[src/rtl/bcd_serial_converter.sv]
// Iterative double-dabble binary-to-packed-BCD converter with a start/busy/done handshake.
// Optional `BCD_LEADING_BLANK_EN adds a registered leading-zero blanking mask.
module bcd_serial_converter #(
    parameter int WIDTH  = 8,
    parameter int DIGITS = 3
) (
    input  logic                  clk,
    input  logic                  rst,
    input  logic                  start,
    input  logic [WIDTH-1:0]      bin,
    output logic                  busy,
    output logic                  done,
    output logic [4*DIGITS-1:0]   bcd
`ifdef BCD_LEADING_BLANK_EN
    ,
    output logic [DIGITS-1:0]     blank
`endif
);

    localparam int BCD_W = 4 * DIGITS;
    localparam int CNT_W = $clog2(WIDTH + 1);

    typedef enum logic [1:0] {
        S_IDLE,
        S_SHIFT,
        S_DONE
    } state_t;

    state_t               state_q;
    state_t               state_d;
    logic                 load;
    logic                 shift_en;
    logic                 commit;
    logic [WIDTH-1:0]     shift_q;
    logic [BCD_W-1:0]     scratch_q;
    logic [BCD_W-1:0]     scratch_adj;
    logic [CNT_W-1:0]     count_q;

    function automatic logic [3:0] add3(input logic [3:0] d);
        return (d >= 4'd5) ? d + 4'd3 : d;
    endfunction

    always_ff @(posedge clk or posedge rst) begin
        if (rst) begin
            state_q <= S_IDLE;
        end else begin
            state_q <= state_d;
        end
    end

    always_comb begin
        state_d  = state_q;
        load     = 1'b0;
        shift_en = 1'b0;
        commit   = 1'b0;
        busy     = (state_q != S_IDLE);
        case (state_q)
            S_IDLE: begin
                if (start) begin
                    load    = 1'b1;
                    state_d = S_SHIFT;
                end
            end
            S_SHIFT: begin
                shift_en = 1'b1;
                if (count_q == CNT_W'(1)) begin
                    state_d = S_DONE;
                end
            end
            S_DONE: begin
                commit  = 1'b1;
                state_d = S_IDLE;
            end
            default: state_d = S_IDLE;
        endcase
    end

    // One add-3 corrector per digit; digits never carry into each other.
    for (genvar g = 0; g < DIGITS; g++) begin : g_digit
        assign scratch_adj[4*g +: 4] = add3(scratch_q[4*g +: 4]);
    end

    always_ff @(posedge clk or posedge rst) begin
        if (rst) begin
            shift_q   <= '0;
            scratch_q <= '0;
            count_q   <= '0;
            bcd       <= '0;
            done      <= 1'b0;
        end else begin
            done <= commit;
            if (load) begin
                shift_q   <= bin;
                scratch_q <= '0;
                count_q   <= CNT_W'(WIDTH);
            end else if (shift_en) begin
                scratch_q <= {scratch_adj[BCD_W-2:0], shift_q[WIDTH-1]};
                shift_q   <= {shift_q[WIDTH-2:0], 1'b0};
                count_q   <= count_q - CNT_W'(1);
            end
            if (commit) begin
                bcd <= scratch_q;
            end
        end
    end

`ifdef BCD_LEADING_BLANK_EN
    localparam logic [DIGITS-1:0] BLANK_RST = {DIGITS{1'b1}} << 1;

    // Bit i is set when digit i and every digit above it are zero; the ones digit always shows.
    function automatic logic [DIGITS-1:0] lead_blank(input logic [BCD_W-1:0] v);
        logic [DIGITS-1:0] b;
        logic              hz;
        b  = '0;
        hz = 1'b1;
        for (int i = DIGITS - 1; i >= 0; i--) begin
            hz   = hz & (v[4*i +: 4] == 4'd0);
            b[i] = (i == 0) ? 1'b0 : hz;
        end
        return b;
    endfunction

    always_ff @(posedge clk or posedge rst) begin
        if (rst) begin
            blank <= BLANK_RST;
        end else if (commit) begin
            blank <= lead_blank(scratch_q);
        end
    end
`endif

endmodule

[config.mk]
export PLATFORM = ihp-sg13g2
export DESIGN_NAME = bcd_serial_converter
export DESIGN_NICKNAME = d
export VERILOG_FILES = /design/src/rtl/bcd_serial_converter.sv
export SDC_FILE = /design/constraint.sdc
export NUM_CORES = 1
export LEC_CHECK = 0
export BUFFER_PORTS_ARGS = -buffer_cell sg13g2_buf_1
export CORE_MARGIN = 35
export CORE_UTILIZATION = 60
export DETAILED_ROUTE_END_ITERATION = 10
export PLACE_DENSITY = 0.9
export SYNTH_ARGS = -nofsm -noshare
export SYNTH_HDL_FRONTEND = slang
export SYNTH_SLANG_ARGS = --single-unit
[constraint.sdc]
create_clock -name clk -period 2 [get_ports clk]
set_input_delay 0.1 -clock clk [delete_from_list [all_inputs] [get_ports clk]]
set_output_delay 0.1 -clock clk [all_outputs]
set_load 0.01 [all_outputs]
; Word-level counts from Yosys, hierarchy flattened
; Cells that the tools add are included.
[totals]
in_bits = 11
elab_cells = 38
reg_bits = 39
out_inout_bits = 14
[op_classes]
eq_ne = 5
n_reduce_logical = 4
n_addsub = 4
mux = 16
order_cmp = 3
[op_table]
columns = op, count
row1 = 12-bit two-way mux, 2
row2 = 4-bit two-way mux, 4
row3 = 8-bit two-way mux, 2
row4 = 4-bit by 3-bit greater-or-equal comparator with 1-bit output (second input constant), 3
row5 = 4-bit by 2-bit adder with 4-bit output (second input constant), 2
row6 = 4-bit by 1-bit == test with 1-bit output (second input constant), 1
row7 = 1-bit two-way mux, 4
row8 = 2-bit two-way mux, 2
row9 = 2-bit != test (second input constant), 2
row10 = 2-bit one-hot mux with 2 select lines, 1
row11 = 2-bit nonzero test, 2
row12 = 4-bit by 1-bit subtractor with 4-bit output (second input constant), 1
row13 = 3-bit by 2-bit adder with 3-bit output (second input constant), 1
row14 = 3-bit two-way mux, 1
row15 = 2-bit by 1-bit == test with 1-bit output (second input constant), 1
row16 = 2-bit == test (second input constant), 1
row17 = 2-bit logical NOT, 1
row18 = 2-bit AND reduction, 1

; Depth between registers and ports, before layout
; Gate-level depths: netlist of run 1.
[depth]
ltp_word = 4
mapped_depth = 6
depth_no_buf = 3

; Worst setup path after synthesis of run 1
; OpenSTA, ideal clock, no wires.
[synth_timing]
path_kind = reg2reg
from = register state_q[0]
to = register bcd[0]
period_less_slack_ps = 781
required_ps = 1872
n_path_buf = 3
path_slack_ps = 1219
arrival_time_ps = 653
setup_ps = 128
stages_incl_launch_ff = 7
cell_sequence = dfrbpq_1 buf_8 nand2b_1 buf_4 buf_2 nand2_1 o21ai_1
[synth_between]
elab_chain_cells = 2
[synth_lines]
columns = element, line
row1 = start: declaration, 29  ; state_t state_q;
row2 = start signal: assignment, 47  ; state_q <= state_d;
row3 = 2-bit == test, 57  ; case (state_q)
row4 = 1-bit two-way mux, 57
row5 = end signal: assignment, 102  ; bcd <= scratch_q;
row6 = end: declaration, 13  ; output logic [4*DIGITS-1:0] bcd
; Every way passes these cells.
; A chain may end at the register's enable or synchronous reset.

; Worst setup path in the final report of run 1
[layout_timing]
from = register state_q[1]
to = output port busy
[layout_between]
elab_chain_cells = 1
[layout_lines]
columns = element, line
row1 = 2-bit nonzero test, 56  ; busy = (state_q != S_IDLE);
row2 = end: declaration, 11  ; output logic busy,
; Every way passes these cells.

==> results of run 1 <==
[synth_stat cells, types with 5 or more instances]
cell type  number  share of area (%)
nand3_1        10                2.7
nor2_1          7                1.5
mux2_1          9                4.9
a21o_1          8                3.0
o21ai_1        36                9.7
inv_1          11                1.8
a22oi_1         9                2.9
buf_2           5                1.4
or2_1           5                1.4
dfrbpq_1       39                 57
nand2_1        10                2.2
[through the flow]
stage | util [%] | hold WS (ns) | std cells
4_1_cts | 68.4 | 0.0816 | 220
2_1_floorplan | - | 0.248 | 181
3_3_place_gp | 65.8 | 0.271 | 210
6_report | 68.4 | 0.0983 | 220
5_1_grt | 68.4 | 0.0912 | 220
3_5_place_dp | 65.8 | 0.281 | 210
[final timing paths]
| kind | endpoint | slack, ns | depth (start not counted) | startpoint |
|---|---|---|---|---|
| max | busy | 0.82 | 4 | state_q[1] |
| min | shift_q[5] | 0.1 | 3 | bin[5] |
| max reg2reg | shift_q[6] | 0.86 | 5 | state_q[1] |
| min reg2reg | bcd[0] | 0.29 | 2 | bcd[0] |
| max in group asynchronous | bcd[1] | 1.32 | 4 | rst |
| min in group asynchronous | count_q[3] | 0.11 | 2 | rst |
[power by group through the flow]
stage | combinational (mW) | clock [mW] | sequential [mW]
global placement | 0.597 | 0 | 1.62
floorplan | 0.487 | 0 | 1.59
global route | 0.698 | 0.365 | 1.65
finish | 0.633 | 0.327 | 1.63
CTS | 0.635 | 0.337 | 1.62
detailed placement | 0.627 | 0 | 1.64
[flip-flops by register name, indices dropped and copies added (netlist names)]
signal	flops
count_q	4
state_q	2
scratch_q	12
done	1
bcd	12
shift_q	8
[routing by layer]
layer / share of wire (%) / GRT usage, %
Metal5: 0 / 0
Metal4: 2.0 / 0
Metal3: 46 / 6.27
Metal2: 52 / 9.13
[kinds of logic (layout without fill, tap and decap cells)]
| logic type | count (synthesis) | in the layout |
|---|---|---|
| AOI/OAI and AO/OA | 59 | 59 |
| and+or+nand+nor | 51 | 51 |
| DFF | 39 | 39 |
| buffers and inverters | 21 | 60 |
| muxes | 9 | 9 |
| xor gates and xnor gates | 2 | 2 |
[worst register-to-register path, stage delays in order, from the launching register on]
cell and delay, ns:
dfrbpq_1 0.26, buf_1 0.20, buf_1 0.19, buf_1 0.20, o21ai_1 0.12, o21ai_1 0.05
[layout make-up]
class | count | area [um2] | share of cell area [%]
inverter | 11 | 59.9 | 1.64
clock inverter | 1 | 5.44 | 0.149
timing repair buffer | 39 | 283 | 7.75
multi-input combinational | 121 | 1260 | 34.6
clock buffer | 9 | 131 | 3.58
sequential | 39 | 1910 | 52.3
==> impl_metrics.tcl, run 1 <==
set metrics [dict create \
    critPathMostFrequentCell "buf_1" \
    internal_power_mw 1.91 \
    period_share_pct 59.0 \
    seq_area_frac_synth_pct 57.0 \
    drive_above_1_share_pct 5.45 \
    top_level_ports 25 \
    cts_hold_buf 0 \
    cp_cell_sequence "buf_1, buf_1, or2_1, buf_1" \
    cts_resized 0 \
    die_w_um 145 \
    start_util_pct 62.8 \
    drc 0 \
    syn_area_per_cell_um2 18.5 \
    final_area_um2 3650 \
    outcome "finished clean" \
    netlist_instances 181 \
    power_frac_clock_pct 12.6 \
    pwr-share-seq_pct 62.9 \
    finalWorstSetupSlack_ns 0.820 \
    dpl.hpwl_mm 4.53 \
    synth_compound_area_share_pct 17.8 \
    drv_cap 0 \
    routed-via-count 1466 \
    cp.arrival_ns 1.08 \
    power_switching_share_pct 26.1 \
    power_density_nw_per_um2 708 \
    power_leakage_nw 123 \
    rows 19 \
    grt_antenna_before_repair 0 \
    synth_flop_cell "dfrbpq_1" \
    total_power_mw 2.59 \
    drt_pre_antenna_iters 4 \
    overflow 0 \
    dr_wl_metal4_um 115 \
    fill_cells 262 \
    numCtsBuffers 9 \
    combPwrFrac_pct 24.5 \
    hold_viol_final 0 \
    setup-violations-final 0 \
    dieHeight_um 145 \
    grt_pass1_vias 1447 \
    end_kind "output pin" \
    dieArea_um2 21000 \
    clk_latency_ns 0.22 \
    critPathMaxStageDelay_ns 0.26 \
    fmax_mhz 848 \
    core-area_um2 5340 \
    cts_tree "done" \
    crit_family "buffers and inverters" \
    drv_fanout 0 \
    placed_cell_area_um2 3520 \
    post-cts-setup-buffers 0 \
    final_cell_mix "dfrbpq_1 (39), buf_1 (39), o21ai_1 (36), inv_1 (12)" \
    cts_buffer_depth 2 \
    fin_setup_tns_ns 0 \
    slew_violations 0 \
    finalWeightedCongestion 0.519 \
    syn-num-nets 192 \
    synth_xor_area_share_pct 0.866 \
    critPathBufInv 3 \
    yosys.area_share.simple_pct 14.1 \
    fin_crit_ns 1.18 \
    hold_path.class "in -> reg" \
    criticalPathCategory "reg -> out" \
    dp_slack_ns 0.895 \
    path_max_fanout 8 \
    grt_first_pass_wirelength_mm 9.22 \
    p_switching_uw 676 \
    htree_levels 3 \
    relSlewSlack_pct 90.1 \
    synth_comb_area_leader "compound AO/OA/AOI/OAI gates" \
    finalClockSkew_ns 0.00451 \
    synth_mux_area_share_pct 4.87 \
    groute.usage.overall_pct 3.78 \
    taps 0 \
    path_clk_slew_ns 0.04 \
    numClockSinks 39 \
    grt_max_degree 9 \
    syn_to_final_growth_pct 8.93 \
    cp_slowest_cell "dfrbpq_1" \
    antenna-diode-count 0 \
    vias_per_cell 6.66 \
    critPathLaunchType "flop" \
    initialDrtViolationCount 96 \
    synth_warnings 1 \
    wl_mm 5.85 \
    detail-route-antenna-nets 0 \
    ys_ff_latch 39 \
    grt_setup_unrepaired "false" \
    io_buffers 24 \
    wl_per_cell_um 26.6 \
    synth.distinct_cells 28 \
    metal3_length_mm 2.69 \
    cp.required_ns 1.90 \
    vdd_drop_max_mv 8.43 \
    netlist_area_um2 3350 \
    fin_nets 232 \
    tightest_slew_ns 0.249 \
    root_buffer "buf_4" \
    metal2_length_mm 3.04 \
]
No activity file was read; power rests on OpenSTA's default activity.
==> inputs of run 2 (changes only) <==
--- a/config.mk
+++ b/config.mk
@@ -7,9 +7,9 @@
 export LEC_CHECK = 0
 export BUFFER_PORTS_ARGS = -buffer_cell sg13g2_buf_1
 export CORE_MARGIN = 35
-export CORE_UTILIZATION = 60
+export CORE_UTILIZATION = 51
 export DETAILED_ROUTE_END_ITERATION = 10
-export PLACE_DENSITY = 0.9
+export PLACE_DENSITY = 0.82
 export SYNTH_ARGS = -nofsm -noshare
 export SYNTH_HDL_FRONTEND = slang
 export SYNTH_SLANG_ARGS = --single-unit
==> constraint.sdc (replaced) <==
create_clock -name clk -period 1 [get_ports clk]
set_input_delay 0.05 -clock clk [delete_from_list [all_inputs] [get_ports clk]]
set_output_delay 0.05 -clock clk [all_outputs]
set_load 0.01 [all_outputs]
==> impl_metrics.tcl, run 2 (same netlist as run 1, synthesis figures left out) <==
set metrics [dict create \
    cp.required_ns 0.95 \
    cts_hold_buf 0 \
    cp_slowest_cell "dfrbpq_2" \
    setup-violations-final 0 \
    period_share_pct 91.7 \
    critPathLaunchType "flop" \
    cp.arrival_ns 0.87 \
    final_common_cell "buf_1" \
    numClockSinks 39 \
    initialDrtViolationCount 55 \
    finalClockSkew_ns 0.00408 \
    drc 0 \
    timing.rr.start "state_q[0]" \
    groute.usage.overall_pct 3.48 \
    io_buffers 24 \
    hold_viol_final 0 \
    dieArea_um2 22800 \
    finalWeightedCongestion 0.510 \
    multi_input_area_um2 1260 \
    drv_cap 0 \
    grt_max_degree 9 \
    core-area_um2 6100 \
    startpoint "state_q[1]" \
    grt_setup_unrepaired "false" \
    cp_cell_sequence "buf_4, buf_2, or2_1, buf_1" \
    rows 20 \
    taps 0 \
    cts_buffer_depth 2 \
    path_clk_slew_ns 0.04 \
    path_max_fanout 8 \
    hold_path.class "in -> reg" \
    total_power_mw 5.18 \
    dr_wl_metal4_um 22 \
    cts_tree "done" \
    die_w_um 151 \
    critPathBufInv 3 \
    overflow 0 \
    relSlewSlack_pct 90.0 \
    vdd_drop_max_mv 10.5 \
    fill_cells 334 \
    seqCellArea_um2 1910 \
    crit_family "buffers and inverters" \
    detail-route-antenna-nets 0 \
    antenna-diode-count 0 \
    criticalPathCategory "reg -> out" \
    tightest_slew_ns 0.251 \
    drive_above_1_share_pct 9.25 \
    fin_nets 239 \
    clk_latency_ns 0.22 \
    htree_levels 3 \
    drv_fanout 0 \
    syn_to_final_growth_pct 11.3 \
    grt_antenna_before_repair 0 \
    final_cell_mix "buf_1 (39), dfrbpq_1 (37), o21ai_1 (36), inv_1 (12), buf_4 (11)" \
    post-cts-setup-buffers 0 \
    drt_pre_antenna_iters 4 \
    utilization_pct 61.2 \
    vias_per_cell 6.20 \
    dieHeight_um 151 \
    fin_setup_tns_ns 0 \
    start_util_pct 55.0 \
    power_density_nw_per_um2 1390 \
    fmax_mhz 1090 \
    maxUsedRoutingLayer "Metal4" \
    wl_per_cell_um 25.1 \
    slew_violations 0 \
    grt_first_pass_wirelength_mm 8.81 \
    metal3_length_mm 2.75 \
    outcome "finished clean" \
    top_level_ports 25 \
    root_buffer "buf_4" \
    wl_mm 5.70 \
    largestRegisters "bcd (12), scratch_q (12), shift_q (8)" \
    fin_crit_ns 0.917 \
    grt_pass1_vias 1425 \
    critPathMaxStageDelay_ns 0.22 \
    hold_slack_ns 0.0382 \
    numCtsBuffers 9 \
    dpl.hpwl_mm 4.46 \
    metal2_length_mm 2.93 \
    holdCritStartpoint "bin[3]" \
    routed-via-count 1407 \
    end_kind "output pin" \
    power_leakage_nw 163 \
]
[run 2: worst reg2reg max path, stage delays in order, from the launching register on]
cell and delay (ns):
dfrbpq_2 0.22, buf_1 0.10, nor2b_1 0.21, a22oi_1 0.11, o21ai_1 0.10
[run 2: cell type report]
class	instances	share of cell area, %
flip-flops and latches	39	51.3
inverters	11	1.61
clock inverters	1	0.146
clock buffers	9	3.50
multi-input cells	121	33.9
repair buffers	46	9.58
[run 2: what timing repair did]
action | 4_1_cts | 5_1_grt
endpoints found under the setup margin | 1 | 1
gates cloned | 0 | 0
resized for setup | 3 | 3
hold endpoints to repair | 0 | 0
[run 2: routing by layer]
layer	vias up	GRT usage, %
Metal2	631	8.29
Metal5	-	0
Metal4	0	0
Metal1	766	-
Metal3	10	5.87
[run 2: worst paths after layout]
kind	slack, ns	cells after the start	to
setup / recovery	0.08	4	busy
hold / removal	0.04	3	shift_q[3]
setup reg to reg	0.14	4	shift_q[4]
hold reg to reg	0.28	2	bcd[8]
max in group asynchronous	0.57	4	shift_q[4]
min in group asynchronous	0.09	2	scratch_q[11]
[run 2: through the flow]
step	area (um2)	worst slack (ns)	instances
6_report	3730	0.0832	227
5_1_grt	3730	0.00257	227
4_1_cts	3720	0.0146	227
3_5_place_dp	3580	0.114	217
3_3_place_gp	3580	0.149	217
2_1_floorplan	3350	0.0635	181
[run 2: report_power, final]
part	internal (mW)	switching, mW
Combinational	0.610	0.670
Sequential	2.92	0.335
Clock	0.332	0.320
==> inputs of run 3 (changes only) <==
--- a/config.mk
+++ b/config.mk
@@ -9,7 +9,7 @@
 export CORE_MARGIN = 35
 export CORE_UTILIZATION = 51
 export DETAILED_ROUTE_END_ITERATION = 10
-export PLACE_DENSITY = 0.82
+export PLACE_DENSITY_LB_ADDON = 0.1
 export SYNTH_ARGS = -nofsm -noshare
 export SYNTH_HDL_FRONTEND = slang
 export SYNTH_SLANG_ARGS = --single-unit
==> impl_metrics.tcl, run 3 (same netlist as run 1, synthesis figures left out) <==
set metrics [dict create \
    outcome "finished clean" \
    power_switching_share_pct 25.7 \
    r2r_slack_ns 0.12 \
    grt_antenna_before_repair 0 \
    end_kind "output pin" \
    dp_slack_ns 0.107 \
    tightest_slew_ns 0.281 \
    syn_to_final_growth_pct 11.1 \
    relSlewSlack_pct 88.8 \
    power_leakage_nw 167 \
    setup-violations-final 0 \
    criticalPathCategory "reg -> out" \
    overflow 0 \
    drv_cap 0 \
    critPathMostFrequentCell "buf_1" \
    core-area_um2 6100 \
    path_max_fanout 8 \
    metal2_length_mm 2.93 \
    antenna-diode-count 0 \
    vias_per_cell 6.35 \
    grt_max_degree 9 \
    cp.arrival_ns 0.86 \
    routed-via-count 1429 \
    hold_path.class "in -> reg" \
    grt_setup_unrepaired "false" \
    drv_fanout 0 \
    drive_above_1_share_pct 8.44 \
    critPathMaxStageDelay_ns 0.26 \
    finalNonFillerCells 225 \
    htree_levels 3 \
    fill_cells 319 \
    io_buffers 24 \
    grt_first_pass_wirelength_mm 8.81 \
    initialDrtViolationCount 100 \
    start_util_pct 55.0 \
    dieArea_um2 22800 \
    top_level_ports 25 \
    finalClockSkew_ns 0.00437 \
    finalWeightedCongestion 0.506 \
    internal_power_mw 3.84 \
    detail-route-antenna-nets 0 \
    post-place-cells 215 \
    fin_setup_tns_ns 0 \
    drc 0 \
    cp_slowest_cell "dfrbpq_1" \
    fin_nets 237 \
    root_buffer "buf_4" \
    dpl.hpwl_mm 4.52 \
    dieHeight_um 151 \
    numCtsBuffers 9 \
    drt_pre_antenna_iters 4 \
    cp_cell_sequence "buf_1, or2_1, buf_1" \
    fin_crit_ns 0.906 \
    taps 0 \
    dr_wl_metal4_um 171 \
    clk_latency_ns 0.22 \
    die_w_um 151 \
    wl_per_cell_um 25.5 \
    wl_mm 5.74 \
    cts_tree "done" \
    hold_viol_final 0 \
    combPwrFrac_pct 24.7 \
    numClockSinks 39 \
    cts_buffer_depth 2 \
    cp.required_ns 0.95 \
    slew_violations 0 \
    critPathBufInv 2 \
    critPathLaunchType "flop" \
    maxUsedRoutingLayer "Metal4" \
    finalWorstSetupSlack_ns 0.0938 \
    power_density_nw_per_um2 1390 \
    period_share_pct 90.6 \
    rows 20 \
    groute.usage.overall_pct 3.46 \
    pwr-share-seq_pct 62.6 \
    grt_pass1_vias 1402 \
    metal3_length_mm 2.64 \
    power_frac_clock_pct 12.7 \
    vdd_drop_max_mv 13.1 \
    largestRegisters "bcd (12), scratch_q (12), shift_q (8)" \
    final_cell_mix "dfrbpq_1 (38), buf_1 (38), o21ai_1 (36), inv_1 (12), buf_4 (11)" \
    crit_family "buffers and inverters" \
    fmax_mhz 1100 \
    path_clk_slew_ns 0.04 \
    p_switching_mw 1.33 \
]
run 3: metal layers:
layer | track usage [%] | vias to the layer above
Metal5 | 0 | -
Metal1 | - | 760
Metal2 | 8.70 | 636
Metal3 | 5.49 | 33
Metal4 | 0 | 0
run 3: power by group through the flow:
stage          clock network, mW  registers, mW  logic (mW)
3_5_place_dp                   0           3.27        1.28
2_1_floorplan                  0           3.19       0.974
3_3_place_gp                   0           3.24        1.23
6_report                   0.659           3.24        1.28
4_1_cts                    0.685           3.24        1.29
5_1_grt                    0.738           3.28        1.43
run 3: cell type report:
| class | instances | area (um2) | share of cell area, % |
|---|---|---|---|
| Inverter | 11 | 59.9 | 1.61 |
| Clock buffer | 9 | 131 | 3.51 |
| Sequential cell | 39 | 1910 | 51.3 |
| Timing Repair Buffer | 44 | 356 | 9.54 |
| Multi-Input combinational cell | 121 | 1260 | 33.9 |
| Clock inverter | 1 | 5.44 | 0.146 |
run 3: final timing paths:
check | startpoint | end | depth (start not counted)
worst min register to register | bcd[7] | bcd[7] | 2
worst min-delay path | bin[0] | shift_q[0] | 3
max in group asynchronous | rst | bcd[1] | 4
min in group asynchronous | rst | shift_q[0] | 2
worst max register to register | state_q[0] | scratch_q[5] | 3
worst max-delay path | state_q[0] | busy | 3
run 3: stage by stage:
stage	cell area (um2)	utilization (%)	total power, mW	hold slack (ns)
3_3_place_gp	3590	58.8	4.47	0.266
2_1_floorplan	3350	-	4.16	0.198
6_report	3730	61.1	5.17	0.0375
3_5_place_dp	3590	58.8	4.54	0.267
4_1_cts	3720	61.1	5.22	0.0311
5_1_grt	3730	61.1	5.46	0.0282
run 3: tightest hold or removal path, cell delays in order:
cell     delay, ns
buf_1         0.05
a22oi_1       0.07
o21ai_1       0.06
run 3: what timing repair did:
item	4_1_cts	5_1_grt
resized for setup	2	1
hold endpoints to repair	0	0
setup buffers	0	0
hold buffers	0	0
setup endpoints to repair	1	1
